[config.mk]
export PLATFORM = ihp-sg13g2
export DESIGN_NAME = ws2812_frame_serializer_flat
export DESIGN_NICKNAME = d
export VERILOG_FILES = /design/src/rtl/leds_racer_pkg.sv /design/src/rtl/ws2812_frame_serializer_if.sv /design/src/rtl/ws2812_frame_serializer_bit_encoder.sv /design/src/rtl/ws2812_frame_serializer.sv /design/src/flat_wrapper.sv
export SDC_FILE = /design/constraint.sdc
export NUM_CORES = 1
export LEC_CHECK = 0
export ABC_AREA = 1
export BUFFER_PORTS_ARGS = -buffer_cell sg13g2_buf_1
export CORE_ASPECT_RATIO = 2
export CORE_MARGIN = 24
export CORE_UTILIZATION = 32
export DETAILED_ROUTE_END_ITERATION = 12
export GPL_TIMING_DRIVEN = 0
export HOLD_SLACK_MARGIN = 0.02
export PLACE_DENSITY_LB_ADDON = 0.15
export RECOVER_POWER = 25
export SYNTH_ARGS = -nofsm -noshare
export SYNTH_HDL_FRONTEND = slang
export SYNTH_SLANG_ARGS = --single-unit
[constraint.sdc]
create_clock -name clk -period 2.1 [get_ports clk]
set_input_delay 0.42 -clock clk [delete_from_list [all_inputs] [get_ports clk]]
set_output_delay 0.42 -clock clk [all_outputs]
set_load 0.005 [all_outputs]
[src/rtl/leds_racer_pkg.sv]
// leds_racer_pkg: colour constants, default 50 MHz WS2812 timing and serializer types
package leds_racer_pkg;
    localparam int GRB_W = 24;
    localparam logic [GRB_W-1:0] BLUE   = 24'h0000FF;
    localparam logic [GRB_W-1:0] RED    = 24'h00FF00;
    localparam logic [GRB_W-1:0] GREEN  = 24'hFF0000;
    localparam logic [GRB_W-1:0] YELLOW = 24'hFFFF00;
    localparam logic [GRB_W-1:0] OFF    = 24'h000000;
    localparam int DEF_NUM_LEDS     = 109;
    localparam int DEF_T0H_CYCLES   = 20;
    localparam int DEF_T1H_CYCLES   = 40;
    localparam int DEF_TBIT_CYCLES  = 63;
    localparam int DEF_RESET_CYCLES = 15000;
    typedef enum logic [1:0] {IDLE, FETCH, SEND, LATCH} state_t;
    function automatic int max2(int a, int b);
        return a > b ? a : b;
    endfunction
endpackage

[src/rtl/ws2812_frame_serializer_if.sv]
// ws2812_frame_serializer_if: game-core to serializer frame handshake and strip output
interface ws2812_frame_serializer_if
    import leds_racer_pkg::*;
#(
    parameter int IDX_W = 7
);
    logic             start;
    logic [GRB_W-1:0] color_grb;
    logic [IDX_W-1:0] led_index;
    logic             busy;
    logic             done;
    logic             leds_line;
    modport master (output start, color_grb, input led_index, busy, done, leds_line);
    modport slave  (input start, color_grb, output led_index, busy, done, leds_line);
endinterface

[src/rtl/ws2812_frame_serializer_bit_encoder.sv]
// ws2812_bit_encoder: pulse-width timing of one bit, or of the low latch gap, on a registered line
module ws2812_bit_encoder
    import leds_racer_pkg::*;
#(
    parameter int T0H_CYCLES   = DEF_T0H_CYCLES,
    parameter int T1H_CYCLES   = DEF_T1H_CYCLES,
    parameter int TBIT_CYCLES  = DEF_TBIT_CYCLES,
    parameter int RESET_CYCLES = DEF_RESET_CYCLES
) (
    input  logic clk,
    input  logic reset,
    input  logic bit_start,
    input  logic bit_val,
    input  logic gap_start,
    output logic line,
    output logic bit_last
);
    localparam int CW = $clog2(max2(TBIT_CYCLES, RESET_CYCLES));
    logic [CW-1:0] cnt_q, cnt_d, thr_q, thr_d;
    logic          act_q, act_d, gap_q, gap_d, line_q;
    assign bit_last = act_q && cnt_q == (gap_q ? CW'(RESET_CYCLES - 1) : CW'(TBIT_CYCLES - 1));
    assign line = line_q;
    // the gap is a period whose high threshold is zero
    always_comb begin
        cnt_d = (bit_start || gap_start || bit_last) ? '0 : act_q ? cnt_q + 1'b1 : cnt_q;
        act_d = bit_start || gap_start || (act_q && !bit_last);
        gap_d = (bit_start || gap_start) ? gap_start : gap_q;
        thr_d = bit_start ? (bit_val ? CW'(T1H_CYCLES) : CW'(T0H_CYCLES)) : gap_start ? '0 : thr_q;
    end
    always_ff @(posedge clk) begin
        if (reset) begin
            cnt_q  <= '0;
            thr_q  <= '0;
            act_q  <= 1'b0;
            gap_q  <= 1'b0;
            line_q <= 1'b0;
        end else begin
            cnt_q  <= cnt_d;
            thr_q  <= thr_d;
            act_q  <= act_d;
            gap_q  <= gap_d;
            line_q <= act_d && cnt_d < thr_d;
        end
    end
endmodule

[src/rtl/ws2812_frame_serializer.sv]
// ws2812_frame_serializer: walks the strip once per start, serialising each GRB colour, then latches
module ws2812_frame_serializer
    import leds_racer_pkg::*;
#(
    parameter int NUM_LEDS     = DEF_NUM_LEDS,
    parameter int T0H_CYCLES   = DEF_T0H_CYCLES,
    parameter int T1H_CYCLES   = DEF_T1H_CYCLES,
    parameter int TBIT_CYCLES  = DEF_TBIT_CYCLES,
    parameter int RESET_CYCLES = DEF_RESET_CYCLES,
    parameter int IDX_W        = NUM_LEDS > 1 ? $clog2(NUM_LEDS) : 1
) (
    input logic clk,
    input logic reset,
    ws2812_frame_serializer_if.slave bus
);
    localparam logic [IDX_W-1:0] LAST_IDX = IDX_W'(NUM_LEDS - 1);
    state_t           state_q, state_d;
    logic [GRB_W-2:0] sreg_q, sreg_d;
    logic [4:0]       bitn_q, bitn_d;
    logic [IDX_W-1:0] idx_q, idx_d;
    logic             last_q, last_d, done_q, done_d;
    logic             line, bit_last, bit_start, bit_val, gap_start, load, led_end;

    ws2812_bit_encoder #(
        .T0H_CYCLES  (T0H_CYCLES),
        .T1H_CYCLES  (T1H_CYCLES),
        .TBIT_CYCLES (TBIT_CYCLES),
        .RESET_CYCLES(RESET_CYCLES)
    ) u_enc (
        .clk      (clk),
        .reset    (reset),
        .bit_start(bit_start),
        .bit_val  (bit_val),
        .gap_start(gap_start),
        .line     (line),
        .bit_last (bit_last)
    );

    always_ff @(posedge clk) begin
        if (reset) state_q <= IDLE;
        else       state_q <= state_d;
    end

    // a start landing on the done cycle is dropped, so back-to-back frames leave one idle cycle
    always_comb begin
        state_d = state_q;
        case (state_q)
            IDLE:    state_d = bus.start && !done_q ? FETCH : IDLE;
            FETCH:   state_d = SEND;
            SEND:    state_d = gap_start ? LATCH : SEND;
            LATCH:   state_d = bit_last ? IDLE : LATCH;
            default: state_d = IDLE;
        endcase
    end

    always_comb begin
        led_end   = state_q == SEND && bit_last && bitn_q == 5'd23;
        load      = state_q == FETCH || (led_end && !last_q);
        gap_start = led_end && last_q;
        bit_start = load || (state_q == SEND && bit_last && !led_end);
        bit_val   = load ? bus.color_grb[GRB_W-1] : sreg_q[GRB_W-2];
        sreg_d    = load ? bus.color_grb[GRB_W-2:0] : bit_start ? {sreg_q[GRB_W-3:0], 1'b0} : sreg_q;
        bitn_d    = load ? '0 : bit_start ? bitn_q + 1'b1 : bitn_q;
        // prefetch the next colour as soon as the current LED starts; saturate on the last one
        idx_d     = (state_q == LATCH && bit_last) ? '0 : (load && idx_q != LAST_IDX) ? idx_q + 1'b1 : idx_q;
        last_d    = load ? idx_q == LAST_IDX : last_q;
        done_d    = state_q == LATCH && bit_last;
    end

    always_ff @(posedge clk) begin
        if (reset) begin
            sreg_q <= '0;
            bitn_q <= '0;
            idx_q  <= '0;
            last_q <= 1'b0;
            done_q <= 1'b0;
        end else begin
            sreg_q <= sreg_d;
            bitn_q <= bitn_d;
            idx_q  <= idx_d;
            last_q <= last_d;
            done_q <= done_d;
        end
    end

    assign bus.led_index = idx_q;
    assign bus.busy      = state_q != IDLE;
    assign bus.done      = done_q;
    assign bus.leds_line = line;
endmodule

[src/flat_wrapper.sv]
// flat-port wrapper written by rule: the top's interface ports become plain ports
module ws2812_frame_serializer_flat import leds_racer_pkg::*;
#(
    parameter int NUM_LEDS     = DEF_NUM_LEDS,
    parameter int T0H_CYCLES   = DEF_T0H_CYCLES,
    parameter int T1H_CYCLES   = DEF_T1H_CYCLES,
    parameter int TBIT_CYCLES  = DEF_TBIT_CYCLES,
    parameter int RESET_CYCLES = DEF_RESET_CYCLES,
    parameter int IDX_W        = NUM_LEDS > 1 ? $clog2(NUM_LEDS) : 1
)
  (clk, reset, bus_start, bus_color_grb, bus_led_index, bus_busy, bus_done, bus_leds_line);
  ws2812_frame_serializer_if #(.IDX_W(IDX_W)) bus_i ();
  input logic clk;
  input logic reset;
  input wire logic [$bits(bus_i.start)-1:0] bus_start;
  input wire logic [$bits(bus_i.color_grb)-1:0] bus_color_grb;
  output wire logic [$bits(bus_i.led_index)-1:0] bus_led_index;
  output wire logic [$bits(bus_i.busy)-1:0] bus_busy;
  output wire logic [$bits(bus_i.done)-1:0] bus_done;
  output wire logic [$bits(bus_i.leds_line)-1:0] bus_leds_line;
  assign bus_i.start = bus_start;
  assign bus_i.color_grb = bus_color_grb;
  assign bus_led_index = bus_i.led_index;
  assign bus_busy = bus_i.busy;
  assign bus_done = bus_i.done;
  assign bus_leds_line = bus_i.leds_line;
  ws2812_frame_serializer #(.NUM_LEDS(NUM_LEDS), .T0H_CYCLES(T0H_CYCLES), .T1H_CYCLES(T1H_CYCLES), .TBIT_CYCLES(TBIT_CYCLES), .RESET_CYCLES(RESET_CYCLES), .IDX_W(IDX_W)) u_core (.clk(clk), .reset(reset), .bus(bus_i));
endmodule
[ihp-sg13g2_excerpts/config.mk]
# Some lines of ihp-sg13g2/config.mk
# A value set with ?= is a default, which the design's own settings replace.
export DONT_USE_CELLS += \
sg13g2_lgcp_1 \
sg13g2_sighold \
sg13g2_slgcp_1 \
sg13g2_dfrbp_2
export IO_PLACER_V ?= Metal2
export IO_PLACER_H ?= Metal3
export CORE_MARGIN ?= 17.5
export PLACE_DENSITY ?= 0.65
export MIN_ROUTING_LAYER    ?= Metal2
export MAX_ROUTING_LAYER    ?= Metal5
[ihp-sg13g2_excerpts/tech.lef]
# Some lines of ihp-sg13g2/lef/sg13g2_tech.lef
LAYER Metal1
  TYPE ROUTING ;
  DIRECTION HORIZONTAL ;
  PITCH 0.42 ;
  WIDTH 0.16 ;
END Metal1
LAYER Metal2
  TYPE ROUTING ;
  DIRECTION VERTICAL ;
  PITCH 0.48 ;
  WIDTH 0.20 ;
END Metal2
LAYER Metal3
  TYPE ROUTING ;
  DIRECTION HORIZONTAL ;
  PITCH 0.42 ;
  WIDTH 0.20 ;
END Metal3
LAYER Metal4
  TYPE ROUTING ;
  DIRECTION VERTICAL ;
  PITCH 0.48 ;
  WIDTH 0.20 ;
END Metal4
LAYER Metal5
  TYPE ROUTING ;
  DIRECTION HORIZONTAL ;
  PITCH 0.42 ;
  WIDTH 0.20 ;
END Metal5
# Some lines of ihp-sg13g2/lef/sg13g2_stdcell.lef
SITE CoreSite
  CLASS CORE ;
  SIZE 0.48 BY 3.78 ;
END CoreSite
[ihp-sg13g2_excerpts/setRC.tcl]
# Some lines of ihp-sg13g2/setRC.tcl
# kohm/um and pF/um, for estimates until the routed wires are extracted.
set_layer_rc -layer Metal2 -resistance 2.53519E-03 -capacitance 1.69121E-04
set_layer_rc -layer Metal3 -resistance 1.54329E-03 -capacitance 1.82832E-04
set_layer_rc -layer Metal4 -resistance 6.31424E-04 -capacitance 1.66454E-04
set_layer_rc -layer Metal5 -resistance 6.84051E-04 -capacitance 8.57431E-05
set_wire_rc -signal -resistance 2.07259E-03 -capacitance 1.73072E-04
set_wire_rc -clock -resistance 2.48603E-03 -capacitance 1.44812E-04
[ihp-sg13g2_excerpts/cells.lib]
/* Parts of the Liberty data used for synthesis and timing (excerpt, values as in the source). It
   holds, for a selection of cell families, the type with the most total area after synthesis of the
   first run. Some cells of the worst setup path after layout of the first run are included. Some of
   that path's arcs have their delay table, with only the index points near the path's slews and
   loads. Further tables are examples, with their first few index points only. Other cells,
   attributes and tables are omitted. */
/* ihp-sg13g2/lib/sg13g2_stdcell_typ_1p20V_25C.lib */
library (sg13g2_stdcell_typ_1p20V_25C) {
  delay_model : table_lookup;
  capacitive_load_unit (1,pf);
  leakage_power_unit : "1pW";
  time_unit : "1ns";
  voltage_unit : "1V";
  nom_temperature : 25;
  nom_voltage : 1.2;
  operating_conditions (sg13g2_stdcell_typ_1p20V_25C) {
    process : 1;
    temperature : 25;
    voltage : 1.2;
  }
  lu_table_template (TIMING_DELAY_7x7ds1) {
    variable_1 : input_net_transition;
    variable_2 : total_output_net_capacitance;
  }
  power_lut_template (passive_POWER_7x1ds1) {
    variable_1 : input_transition_time;
  }
  cell (sg13g2_a21oi_1) {
    area : 9.072;
    cell_leakage_power : 114.477;
    pin (Y) {
      direction : "output";
      function : "!((A1*A2)+B1)";
    }
    pin (A1) {
      direction : "input";
      capacitance : 0.00301392;
    }
    pin (A2) {
      direction : "input";
      capacitance : 0.00304949;
    }
    pin (B1) {
      direction : "input";
      capacitance : 0.00287829;
    }
  }
  cell (sg13g2_a21oi_2) {
    area : 14.5152;
    pin (Y) {
      direction : "output";
      function : "!((A1*A2)+B1)";
      timing () {
        related_pin : "A2";
        timing_sense : negative_unate;
        timing_type : combinational;
        cell_fall (TIMING_DELAY_7x7ds1) {
          index_1 ("0.0186, 0.0966, 0.174");
          index_2 ("0.001, 0.0468");
          values ( \
            "0.0407251, 0.137925", \
            "0.0687005, 0.175312", \
            "0.0866366, 0.20758" \
          );
        }
      }
    }
    pin (A1) {
      direction : "input";
      capacitance : 0.00581304;
    }
    pin (A2) {
      direction : "input";
      capacitance : 0.00608028;
    }
    pin (B1) {
      direction : "input";
      capacitance : 0.00564011;
    }
  }
  cell (sg13g2_buf_1) {
    area : 7.2576;
    pin (X) {
      direction : "output";
      function : "A";
      timing () {
        related_pin : "A";
        timing_sense : positive_unate;
        timing_type : combinational;
        cell_rise (TIMING_DELAY_7x7ds1) {
          index_1 ("0.0186, 0.0966, 0.174");
          index_2 ("0.001, 0.0234");
          values ( \
            "0.0497009, 0.115315", \
            "0.0829743, 0.149228", \
            "0.103788, 0.170779" \
          );
        }
      }
    }
    pin (A) {
      direction : "input";
      capacitance : 0.00226339;
    }
  }
  cell (sg13g2_dfrbpq_1) {
    area : 48.9888;
    cell_leakage_power : 510.516;
    pin (Q) {
      direction : "output";
      function : "IQ";
    }
    pin (CLK) {
      direction : "input";
      capacitance : 0.00276968;
      internal_power () {
        rise_power (passive_POWER_7x1ds1) {
          index_1 ("0.0186, 0.0966");
          values ( \
            "0.0110468, 0.0106605" \
          );
        }
      }
    }
    pin (D) {
      direction : "input";
      capacitance : 0.00141962;
    }
    pin (RESET_B) {
      direction : "input";
      capacitance : 0.00508666;
    }
    ff (IQ,IQN) {
      clear : "RESET_B'";
      clocked_on : "CLK";
      next_state : "D";
    }
  }
  cell (sg13g2_inv_2) {
    area : 7.2576;
    pin (Y) {
      direction : "output";
      function : "!(A)";
      timing () {
        related_pin : "A";
        timing_sense : negative_unate;
        timing_type : combinational;
        cell_fall (TIMING_DELAY_7x7ds1) {
          index_1 ("0.0186, 0.0966");
          index_2 ("0.001, 0.0468");
          values ( \
            "0.0173028, 0.0716669", \
            "0.0342181, 0.117249" \
          );
        }
      }
    }
    pin (A) {
      direction : "input";
      capacitance : 0.00567488;
    }
  }
  cell (sg13g2_nand2_1) {
    area : 7.2576;
    cell_leakage_power : 81.2456;
    pin (Y) {
      direction : "output";
      function : "!(A*B)";
    }
    pin (A) {
      direction : "input";
      capacitance : 0.00288593;
    }
    pin (B) {
      direction : "input";
      capacitance : 0.00297812;
    }
  }
  cell (sg13g2_nor2_1) {
    area : 7.2576;
    cell_leakage_power : 82.9235;
    pin (Y) {
      direction : "output";
      function : "!(A+B)";
    }
    pin (A) {
      direction : "input";
      capacitance : 0.00304068;
    }
    pin (B) {
      direction : "input";
      capacitance : 0.00291906;
    }
  }
  cell (sg13g2_nor2_2) {
    area : 10.8864;
    pin (Y) {
      direction : "output";
      function : "!(A+B)";
      timing () {
        related_pin : "A";
        timing_sense : negative_unate;
        timing_type : combinational;
        cell_rise (TIMING_DELAY_7x7ds1) {
          index_1 ("0.0186, 0.0966");
          index_2 ("0.001, 0.0234, 0.039");
          values ( \
            "0.0393946, 0.106203, 0.15156", \
            "0.0627281, 0.136898, 0.183051" \
          );
        }
      }
    }
    pin (A) {
      direction : "input";
      capacitance : 0.00580332;
    }
    pin (B) {
      direction : "input";
      capacitance : 0.00560432;
    }
  }
}
# Cells and area after synthesis of the first run, for the excerpt's cell types
[synth_cell_usage]
columns = ["cell_type", "count", "total_area_um2"]
rows = [
  ["dfrbpq_1", 70, 3429.2],
  ["nand2_1", 69, 500.8],
  ["nor2_1", 55, 399.2],
  ["a21oi_1", 36, 326.6],
  ["buf_1", 13, 94.3],
  ["nor2_2", 8, 87.1],
  ["inv_2", 6, 43.5],
  ["a21oi_2", 1, 14.5],
  ["types not in the excerpt (18)", 184, 1610.2],
  ["total", 442, 6505.5],
]

# Slew, load and delay along the final worst setup path of the first run
# Loads are pin plus wire capacitance. Wire resistance can move a delay away from a plain table lookup.
[layout_launch]
path_type = "flip-flop to flip-flop"
launch_clock_arrival_ns = 0.2984
[layout_arcs]
columns = ["cell_type", "arc", "edge_in_out", "wire_delay_in_ns", "in_slew_ns", "fanout", "output_load_pF", "arc_delay_ns"]
rows = [
  ["dfrbpq_2", "CLK->Q", "rise->rise", 0.0000, 0.0281, 3, 0.0237, 0.2073],
  ["nand2_2", "B->Y", "rise->fall", 0.0004, 0.0598, 2, 0.0125, 0.0728],
  ["nor2_2", "A->Y", "fall->rise", 0.0002, 0.0532, 2, 0.0157, 0.0955],
  ["inv_2", "A->Y", "rise->fall", 0.0003, 0.0816, 1, 0.0069, 0.0408],
  ["nor2_2", "A->Y", "fall->rise", 0.0001, 0.0268, 3, 0.0128, 0.0774],
  ["inv_2", "A->Y", "rise->fall", 0.0001, 0.0701, 1, 0.0061, 0.0366],
  ["nor2_2", "A->Y", "fall->rise", 0.0000, 0.0238, 3, 0.0159, 0.0856],
  ["inv_2", "A->Y", "rise->fall", 0.0001, 0.0819, 1, 0.0070, 0.0411],
  ["nor2_2", "A->Y", "fall->rise", 0.0001, 0.0269, 2, 0.0116, 0.0740],
  ["inv_2", "A->Y", "rise->fall", 0.0001, 0.0650, 2, 0.0098, 0.0411],
  ["nor2_2", "A->Y", "fall->rise", 0.0001, 0.0280, 3, 0.0131, 0.0787],
  ["nand2_2", "A->Y", "rise->fall", 0.0001, 0.0731, 2, 0.0110, 0.0674],
  ["nor2_2", "A->Y", "fall->rise", 0.0001, 0.0518, 2, 0.0110, 0.0805],
  ["nand2_2", "A->Y", "rise->fall", 0.0001, 0.0675, 2, 0.0127, 0.0699],
  ["nor2_2", "A->Y", "fall->rise", 0.0002, 0.0556, 3, 0.0135, 0.0896],
  ["nand2_2", "A->Y", "rise->fall", 0.0001, 0.0752, 2, 0.0122, 0.0711],
  ["nor2b_2", "A->Y", "fall->rise", 0.0000, 0.0552, 3, 0.0225, 0.1073],
  ["buf_1", "A->X", "rise->rise", 0.0004, 0.1108, 2, 0.0117, 0.1185],
  ["o21ai_1", "A2->Y", "rise->fall", 0.0001, 0.0580, 1, 0.0069, 0.0773],
  ["a21oi_2", "B1->Y", "fall->rise", 0.0001, 0.0657, 3, 0.0157, 0.1014],
  ["xnor2_1", "B->Y", "rise->fall", 0.0002, 0.0926, 1, 0.0064, 0.0917],
  ["nor3_2", "A->Y", "fall->rise", 0.0000, 0.0628, 1, 0.0084, 0.1170],
  ["a21oi_2", "A2->Y", "rise->fall", 0.0001, 0.0883, 1, 0.0145, 0.0966],
]
[layout_capture]
arrival_ns = 2.2412
t_required_ns = 2.2666
path_slack_ns = 0.0254

==> impl_results.md, run 1 <==
* Status: finished with violations
* Violated checks: fanout limit
* Total die area at 0.0372 mm^2
* First-pass GRT wire length at 21.1 mm
* Clk sinks at 70
* Vias/cell at 5.40
* Die span in x at ~150 um
* Initial antenna violation count at 1
* Count leader, synth: dfrbpq_1
* Post-route DRC at 0
* TritonCTS clock tree: done
* Taps Inserted at 0
* Final Hold Viols at 0
* Mapped Area at 0.00651 mm^2
* HP Class: reg -> reg
* #FFs+latches synth at 70
* Initial core utilization at 0.328
* Synth-to-layout area growth at 30.7%
* CP Data Arrival Time at 2.24 ns
* Fin Hold WS at 0.278 ns
* Clock buffer depth at 2
* Max cap viols at 0
* Final setup viols at 0
* Largest cells by area after synthesis: dfrbpq_1, nand2_1, nor2_1
* Clk pwr share at 0.443
* GR Util All Layers at 0.0530
* Critical Path Sink Type: flip-flop
* Seq/Total Area, Yosys at 0.527
* Largest net degree at the start of global routing at 17
* Vias in the first global route at around 3.2k
* Clk root buf: buf_8
* Critical Path Fanout Max at 3
* Later-pin clock latency in the skew report at 0.30 ns
* Initial DRC count at 163
* PortBufs at 35
* Critical path required time at 2.27 ns
* CTS HTree Levels at 4
* Dpl hpwl at 10.7 mm
* Post-synth top flop: dfrbpq_1
* Cell variety after synth at 26
* Via count at between 3k and 4k
* Yosys warning total at 1
* Combinational share of power at 0.050
* Internal power at 3.08 mW
* Post-Synthesis Cells at 442
* Final worst-path cycle share at 0.988
* Sw Pwr at 0.620 mW
* Core footprint at 0.0198 mm^2
* Slew HR at 0.831
* Die H at 250 um
* Grt total ovfl at 0
* Fin crit period at 2.07 ns
* Startpoint Class: flip-flop
* P per Cell Area at 435 mW/mm^2
* Average size of a mapped cell at 14.7 um^2
* Switch share at 0.168
* Boundary Pins at 37
* Commonest cells post-synth: dfrbpq_1, nand2_1, nor2_1
* Worst-margin pin slew at 0.424 ns
* Slew Viols, Final at 0
* Mean routed wirelength per cell at 22.5 um
* Synth top area share at 0.527
* Share of layout cells above drive strength 1 at 0.127
* Final clock skew at 0.0106 ns
* Post-route cell area at between 0.008 and 0.009 mm^2
* Maximum VDD drop at 4.15 mV
* Antenna cell count at 0
* LEAKAGE at 739 nW
* Flop pwr share at 0.507
* Reg clk slew, reported paths at 0.03 ns
* RSZ-0062 raised after global routing: true
* Routed Antenna Nets at 0
* Final WL at 13.8 mm
* Num CTS Buffers at 17
* Rows at 52
* Cell taking the most area after synthesis: dfrbpq_1
* Layout net count at 634
* Final GP Congestion at a little over 0.5
* Post-Place Cells at roughly 560
* Placed Area at about 0.0074 mm^2
* Crit path kind: reg -> reg
* Max Fclk at 482 MHz
* Final non-filler cell total at 615
* Util after Layout at 0.429
* 1st-pass router iterations at 4
* Max-fanout violation count at 1
power groups by stage:
stage	Combinational, mW	Sequential [mW]	Clock [mW]
final	0.185	1.87	1.64
after global routing	0.211	1.88	1.72
after CTS	0.176	1.88	1.68
after detailed placement	0.166	1.89	0
after global placement	0.158	1.89	0
after floorplan	0.103	1.89	0
sequential cells by signal (all words and copies together) (netlist names), 2 cells and up:
| register | count |
|---|---|
| u_core.bitn_q | 5 |
| u_core.bus.led_index | 7 |
| u_core.sreg_q | 23 |
| u_core.state_q | 2 |
| u_core.u_enc.cnt_q | 14 |
| u_core.u_enc.thr_q | 14 |
layout make-up:
class	instances	area (um^2)
repair buffers	77	593
plain buffers	13	94.3
fillers	1259	11300
clock inverters	10	54.4
clock buffers	17	749
flip-flops and latches	70	3440
tie cells	70	508
multi-input cells	303	2750
inverters	55	314
worst max-delay path, cell delays in order (launching register included):
cell and delay, ns:
dfrbpq_2 0.21, nand2_2 0.07, nor2_2 0.10, inv_2 0.04, nor2_2 0.08, inv_2 0.04
nor2_2 0.09, inv_2 0.04, nor2_2 0.07, inv_2 0.04, nor2_2 0.08, nand2_2 0.07
nor2_2 0.08, nand2_2 0.07, nor2_2 0.09, nand2_2 0.07, nor2b_2 0.11, buf_1 0.12
o21ai_1 0.08, a21oi_2 0.10, xnor2_1 0.09, nor3_2 0.12, a21oi_2 0.10
placed cells by master (no fill, tap or decap):
cell type,n
nor4_1,1
o21ai_1,10
nor3_2,5
nor2_1,51
a21oi_1,33
nor2_2,12
xnor2_1,2
inv_1,57
a21o_1,1
tiehi,70
nand3_1,24
a21oi_2,4
nand2_1,60
buf_16,16
and2_1,6
nor2b_2,2
buf_4,2
and3_1,2
buf_8,2
buf_2,2
xor2_1,1
a22oi_1,26
nand3b_1,2
nand2b_1,5
inv_2,8
nor3_1,31
buf_1,85
dfrbpq_2,7
nand2_2,18
nor2b_1,7
dfrbpq_1,63
what timing repair did:
| item | 4_1_cts | 5_1_grt |
|---|---|---|
| pin swaps | 6 | 21 |
| cloned | 0 | 0 |
| resized for setup | 14 | 19 |
| hold buffers | 0 | 0 |
| endpoints found under the setup margin | 1 | 1 |
| setup buffers | 8 | 19 |
path summary, 6_finish.rpt:
kind	start	endpoint	slack [ns]	depth (start not counted)
hold / removal	u_core.u_enc.thr_q[0]$_SDFF_PP0_	u_core.u_enc.thr_q[0]$_SDFF_PP0_	0.28	2
hold reg to reg	u_core.u_enc.thr_q[0]$_SDFF_PP0_	u_core.u_enc.thr_q[0]$_SDFF_PP0_	0.28	2
setup reg to reg	u_core.u_enc.act_q$_SDFF_PP0_	u_core.u_enc.line$_SDFF_PP0_	0.03	22
setup / recovery	u_core.u_enc.act_q$_SDFF_PP0_	u_core.u_enc.line$_SDFF_PP0_	0.03	22
routing by layer:
layer	routed length [um]	global-route usage	vias up
Metal1	-	-	1776
Metal2	8300	0.151	1492
Metal3	4920	0.0679	55
Metal4	604	0.00222	0
Metal5	0	0	-
cell families (layout without fill, tap and decap cells):
kind of cell	count (synthesis)	after routing	share of synthesized area
buffers and inverters	68	172	0.0622
and+or+nand+nor	226	226	0.291
AOI/OAI and AO/OA	74	74	0.112
other	1	70	0.00112
DFF	70	70	0.527
xor gates and xnor gates	3	3	0.00669
per-stage QoR:
step	setup TNS [ns]	power, mW	worst slack [ns]
finish	0	3.70	0.0253
global route	-0.168	3.81	-0.168
CTS	0	3.73	0.0155
detailed placement	-0.344	2.06	-0.344
global placement	-0.398	2.05	-0.398
floorplan	0	1.99	0.384
Power figures use the tool's default switching activity.
==> run 2: changes to the inputs <==
--- a/config.mk
+++ b/config.mk
@@ -7,7 +7,6 @@
 export LEC_CHECK = 0
 export ABC_AREA = 1
 export BUFFER_PORTS_ARGS = -buffer_cell sg13g2_buf_1
-export CORE_ASPECT_RATIO = 2
 export CORE_MARGIN = 24
 export CORE_UTILIZATION = 32
 export DETAILED_ROUTE_END_ITERATION = 12
@@ -15,6 +14,7 @@
 export HOLD_SLACK_MARGIN = 0.02
 export PLACE_DENSITY_LB_ADDON = 0.15
 export RECOVER_POWER = 25
+export SKIP_LAST_GASP = 1
 export SYNTH_ARGS = -nofsm -noshare
 export SYNTH_HDL_FRONTEND = slang
 export SYNTH_SLANG_ARGS = --single-unit
==> impl_results.md, run 2 (synthesis results as in run 1) <==
* Crit path kind: reg -> reg
* LEAKAGE at 737 nW
* Critical Path Fanout Max at 7
* Initial antenna violation count at 0
* Internal power at 3.09 mW
* RR Endpoint: u_core.u_enc.line$_SDFF_PP0_
* Num CTS Buffers at 17
* Dpl hpwl at 9.82 mm
* Worst-margin pin slew at 0.396 ns
* Antenna cell count at 0
* Largest Register: u_core.sreg_q
* Top flop regs: u_core.sreg_q x23, u_core.u_enc.cnt_q x14, u_core.u_enc.thr_q x14
* Post-Place Cells at 561
* Max reg flops at 23
* Final clock skew at 0.00828 ns
* Largest net degree at the start of global routing at 17
* Taps Inserted at 0
* Via count at 3344
* Die span in x at 191 um
* Violated checks: fanout limit
* Share of layout cells above drive strength 1 at 0.111
* Flop pwr share at 0.505
* Critical Path Sink Type: flip-flop
* Slowest CP cell: dfrbpq_2
* Synth-to-layout area growth at 33.1%
* P per Cell Area at about 430 mW/mm^2
* CTS HTree Levels at 4
* Most frequent cells in the layout: buf_1, tiehi, dfrbpq_1, nand2_1, inv_1
* Switch share at 0.167
* Slew HR at 0.842
* Vias in the first global route at 3358
* Routed Antenna Nets at 0
* HP Class: reg -> reg
* Status: finished with violations
* Sw Pwr at 0.621 mW
* Multi-input combinational cell area at ~0.0027 mm^2
* Maximum VDD drop at 6.30 mV
* Vias/cell at 5.24
* Final Hold Viols at 0
* Util after Layout at 0.434
* GR Util All Layers at 0.0506
* Commonest non-fill, non-tap cell in the layout: buf_1
* Total die area at between 0.03 and 0.04 mm^2
* Most used cell along the critical path: nand2_1
* PortBufs at 35
* Rows at 37
* Final WL at 13.4 mm
* Post-route DRC at 0
* Slew Viols, Final at 0
* Clk pwr share at 0.440
* Tot Pwr at roughly 3.7 mW
* Clock buffer depth at 2
* Core footprint at 0.0199 mm^2
* TritonCTS clock tree: done
* CP Data Arrival Time at 2.18 ns
* CP max stage delay at 0.21 ns
* Reg2reg path depth at 23
* Cell depth of the worst hold path at 2
* CP Cell Sequence: buf_1, nor2_1, a21oi_1, inv_1, nand2_2, nor3_2, nand3_1, buf_1, buf_1, nand3_1, nand3_1, buf_4, o21ai_1, nor2_1, a21oi_2, nand2_1, nand2_1, nand2_2, nand2_1, nand2_1, nand2_1, nand2_2, a21oi_2
* Clk root buf: buf_8
* Max-fanout violation count at 1
* Mean routed wirelength per cell at between 20 and 25 um
* Later-pin clock latency in the skew report at 0.30 ns
* Max cap viols at 0
* Initial core utilization at 0.326
* Fin crit period at 2.00 ns
* Die H at 191 um
* Final worst-path cycle share at 0.954
* RSZ-0062 raised after global routing: true
* Startpoint Class: flip-flop
* Min-delay src: u_core.u_enc.thr_q[0]$_SDFF_PP0_
* Reg-to-Reg Start: u_core.u_enc.cnt_q[11]$_SDFF_PP0_
* Final setup viols at 0
* First-pass GRT wire length at around 21 mm
* Reg clk slew, reported paths at 0.03 ns
* 1st-pass router iterations at 4
* Combinational share of power at 0.054
* Boundary Pins at 37
* Final GP Congestion at ~0.46
* Initial DRC count at 154
* Critical path required time at around 2.3 ns
* Clk sinks at 70
* Fill cell count at 1273
* Register area at 0.00344 mm^2
* Max Fclk at between 400 and 500 MHz
* Final non-filler cell total at between 600 and 700
* WHS Endpoint: u_core.u_enc.thr_q[0]$_SDFF_PP0_
* R2r setup slk at 0.1 ns
* Grt total ovfl at 0
* Layout net count at 657
-- run 2: cell count changes in the layout (fill, tap and decap cells not counted), moves of 2 or more --
cell and delta:
nor2_2 -2, nand2_1 +2, buf_1 +23, nor2_1 +2
nand2_2 -2
-- run 2: per-stage QoR --
step / TNS (ns) / worst slack [ns] / hold WS, ns / cell area (um^2)
3_5_place_dp: -0.129 / -0.129 / 0.278 / 7370
6_report: 0 / 0.0966 / 0.286 / 8660
2_1_floorplan: 0 / 0.384 / 0.261 / 7010
3_3_place_gp: -0.103 / -0.103 / 0.275 / 7260
4_1_cts: 0 / 0.0431 / 0.288 / 8220
5_1_grt: -0.0928 / -0.0809 / 0.307 / 8660
-- run 2: routing by layer --
layer,wire (um),vias up,track usage
Metal5,0,-,0
Metal2,7250,1461,0.126
Metal3,5640,64,0.0811
Metal1,-,1819,-
Metal4,473,0,0
-- run 2: layout make-up --
type | instances | share of cell area
Tie cell | 70 | 0.0587
Multi-Input combinational cell | 303 | 0.315
Buffer | 13 | 0.0109
Sequential cell | 70 | 0.397
Clock buffer | 17 | 0.0865
Clock inverter | 10 | 0.00629
Timing Repair Buffer | 100 | 0.0895
Inverter | 55 | 0.0363
-- run 2: worst max path at each step --
stage,from,to,slack (ns),cells after the start
final,u_core.u_enc.cnt_q[11]$_SDFF_PP0_,u_core.u_enc.line$_SDFF_PP0_,0.1,23
after global routing,u_core.u_enc.cnt_q[11]$_SDFF_PP0_,u_core.u_enc.line$_SDFF_PP0_,-0.08,23
after CTS,u_core.u_enc.act_q$_SDFF_PP0_,u_core.u_enc.line$_SDFF_PP0_,0.04,23
after detailed placement,u_core.u_enc.cnt_q[0]$_SDFF_PP0_,u_core.u_enc.line$_SDFF_PP0_,-0.13,24
after global placement,u_core.u_enc.cnt_q[0]$_SDFF_PP0_,u_core.u_enc.line$_SDFF_PP0_,-0.10,23
after floorplan,u_core.u_enc.cnt_q[0]$_SDFF_PP0_,u_core.u_enc.line$_SDFF_PP0_,0.38,23
-- run 2: power by group through the flow --
stage / clock (mW) / combinational (mW) / sequential (mW)
2_1_floorplan: 0 / 0.103 / 1.89
3_3_place_gp: 0 / 0.154 / 1.89
3_5_place_dp: 0 / 0.165 / 1.89
4_1_cts: 1.67 / 0.168 / 1.87
5_1_grt: 1.72 / 0.232 / 1.88
6_report: 1.63 / 0.202 / 1.87
-- run 2: what timing repair did --
action,4_1_cts,5_1_grt
resized for setup,5,22
hold buffers,0,0
setup buffers,4,47
cloned,0,0
pin swaps,2,18
endpoints found under the setup margin,1,2
-- run 2: critical path: cells and delay by family (launching register included) --
family                 cells  cell delay [ns]
AO/OA/AOI/OAI              4             0.28
buffers and inverters      5             0.44
flip-flops                 1             0.21
AND/OR/NAND/NOR           14             0.97
==> run 3: changes to the inputs <==
--- a/config.mk
+++ b/config.mk
@@ -7,7 +7,7 @@
 export LEC_CHECK = 0
 export ABC_AREA = 1
 export BUFFER_PORTS_ARGS = -buffer_cell sg13g2_buf_1
-export CORE_MARGIN = 24
+export CORE_MARGIN = 30
 export CORE_UTILIZATION = 32
 export DETAILED_ROUTE_END_ITERATION = 12
 export GPL_TIMING_DRIVEN = 0
==> impl_results.md, run 3 (synthesis results as in run 1) <==
* Status: finished with violations
* Violated checks: fanout limit
* CP Data Arrival Time at 2.16 ns
* Fill cell count at approximately 1.3k
* Post-Place Cells at 561
* Core footprint at 0.0199 mm^2
* 1st-pass router iterations at 5
* Reg clk slew, reported paths at 0.03 ns
* Clk root buf: buf_8
* Later-pin clock latency in the skew report at 0.30 ns
* Largest Register: u_core.sreg_q
* Startpoint Class: flip-flop
* Vias/cell at 5.24
* Boundary Pins at 37
* Tot Pwr at between 3 and 4 mW
* Post-route worst setup slack at 0.114 ns
* Die H at a little over 200 um
* Rows at 37
* Placed Area at approximately 0.0074 mm^2
* Fin crit period at 1.99 ns
* Worst-margin pin slew at roughly 0.51 ns
* PortBufs at 35
* Multi-input combinational cell area at 0.00276 mm^2
* Share of layout cells above drive strength 1 at 0.141
* Max cap viols at 0
* Max reg flops at 23
* Total die area at 0.0410 mm^2
* Antenna cell count at 0
* Initial core utilization at 0.327
* TritonCTS clock tree: done
* Initial antenna violation count at 0
* Slew Viols, Final at 0
* Die span in x at slightly above 200 um
* Final GP Congestion at 0.499
* Total negative setup slack at 0 ns
* Final Hold Viols at 0
* Max Fclk at 504 MHz
* LEAKAGE at roughly 740 nW
* Final setup viols at 0
* Most frequent cells in the layout: buf_1, tiehi, nand2_1, dfrbpq_1, inv_1
* Top flop regs: u_core.sreg_q x23, u_core.u_enc.cnt_q x14, u_core.u_enc.thr_q x14
* Fin Hold WS at between 0.2 and 0.3 ns
* Mean routed wirelength per cell at about 21 um
* Post-route cell area at 0.00854 mm^2
* Maximum VDD drop at 15.1 mV
* Largest net degree at the start of global routing at 17
* Util after Layout at 0.430
* Register area at around 0.0035 mm^2
* GR Util All Layers at 0.0436
* Final worst-path cycle share at 0.946
* Grt total ovfl at 0
* HP Class: reg -> reg
* Pre-CTS setup slack at -0.150 ns
* Slew HR at 0.797
* CTS HTree Levels at 4
* Num CTS Buffers at 17
* Final WL at around 13 mm
* Crit path kind: reg -> reg
* Post-CTS Hold Fix Bufs at 0
* Via count at about 3.2k
* Dpl hpwl at 9.85 mm
* Critical Path Sink Type: flip-flop
* Layout net count at approximately 640
* P per Cell Area at 432 mW/mm^2
* Critical Path Fanout Max at 4
* Routed Antenna Nets at 0
* Final clock skew at 0.0105 ns
* Synth-to-layout area growth at 31.2%
* Clk sinks at 70
* Final non-filler cell total at 618
* Taps Inserted at 0
* Post-route DRC at 0
* Commonest non-fill, non-tap cell in the layout: buf_1
* Vias in the first global route at around 3.3k
* Clock buffer depth at 2
* Critical path required time at 2.27 ns
* First-pass GRT wire length at 20.6 mm
* Max-fanout violation count at 1
* Initial DRC count at between 100 and 150
[run 3: cell types whose count changed in the layout (fill, tap and decap cells not counted), sizes merged]
cell  before  now
buf      130  110
[run 3: final cells by class]
class | count | share of cell area
inverter | 55 | 0.0372
clock inverter | 10 | 0.00638
tie | 70 | 0.0595
buffer | 13 | 0.0111
clock buffer | 17 | 0.0878
sequential | 70 | 0.404
timing repair buffer | 80 | 0.0710
multi-input combinational | 303 | 0.323
[run 3: final timing paths]
path / slack, ns / startpoint / cells past startpoint / end
worst max-delay path: 0.11 / u_core.u_enc.act_q$_SDFF_PP0_ / 24 / u_core.u_enc.line$_SDFF_PP0_
worst min-delay path: 0.28 / u_core.u_enc.thr_q[0]$_SDFF_PP0_ / 2 / u_core.u_enc.thr_q[0]$_SDFF_PP0_
worst max register to register: 0.11 / u_core.u_enc.act_q$_SDFF_PP0_ / 24 / u_core.u_enc.line$_SDFF_PP0_
worst min register to register: 0.28 / u_core.u_enc.thr_q[0]$_SDFF_PP0_ / 2 / u_core.u_enc.thr_q[0]$_SDFF_PP0_
[run 3: routing by layer]
layer,track usage,vias to the layer above,wire (um)
Metal1,-,1780,-
Metal2,0.108,1408,7200
Metal3,0.0707,48,5650
Metal4,0,0,230
Metal5,0,-,0
[run 3: report_power, final]
group | switching [mW] | internal (mW) | total [mW]
Clock | 0.485 | 1.15 | 1.64
Combinational | 0.114 | 0.0631 | 0.177
Sequential | 0.0152 | 1.86 | 1.88
[run 3: worst max-delay path: stages, from the launching register on]
cell and delay (ns):
dfrbpq_2 0.21, nand2_2 0.07, nor2_2 0.08, inv_2 0.03, nor2_2 0.08, inv_2 0.04
nor2_2 0.08, inv_2 0.04, nor2_2 0.06, inv_2 0.04, nor2_2 0.08, nand2_2 0.06
nor2_2 0.09, nand2_2 0.08, nor2_2 0.09, nand2_2 0.07, nor2b_2 0.11, nand2_2 0.09
o21ai_1 0.13, a21oi_2 0.07, inv_2 0.04, nor2_1 0.05, nor2b_1 0.07, o21ai_1 0.07
a21oi_2 0.06
[run 3: timing repair]
action,4_1_cts,5_1_grt
setup buffers,2,29
gates resized for setup,3,41
endpoints found under the setup margin,1,2
pin swaps,2,21
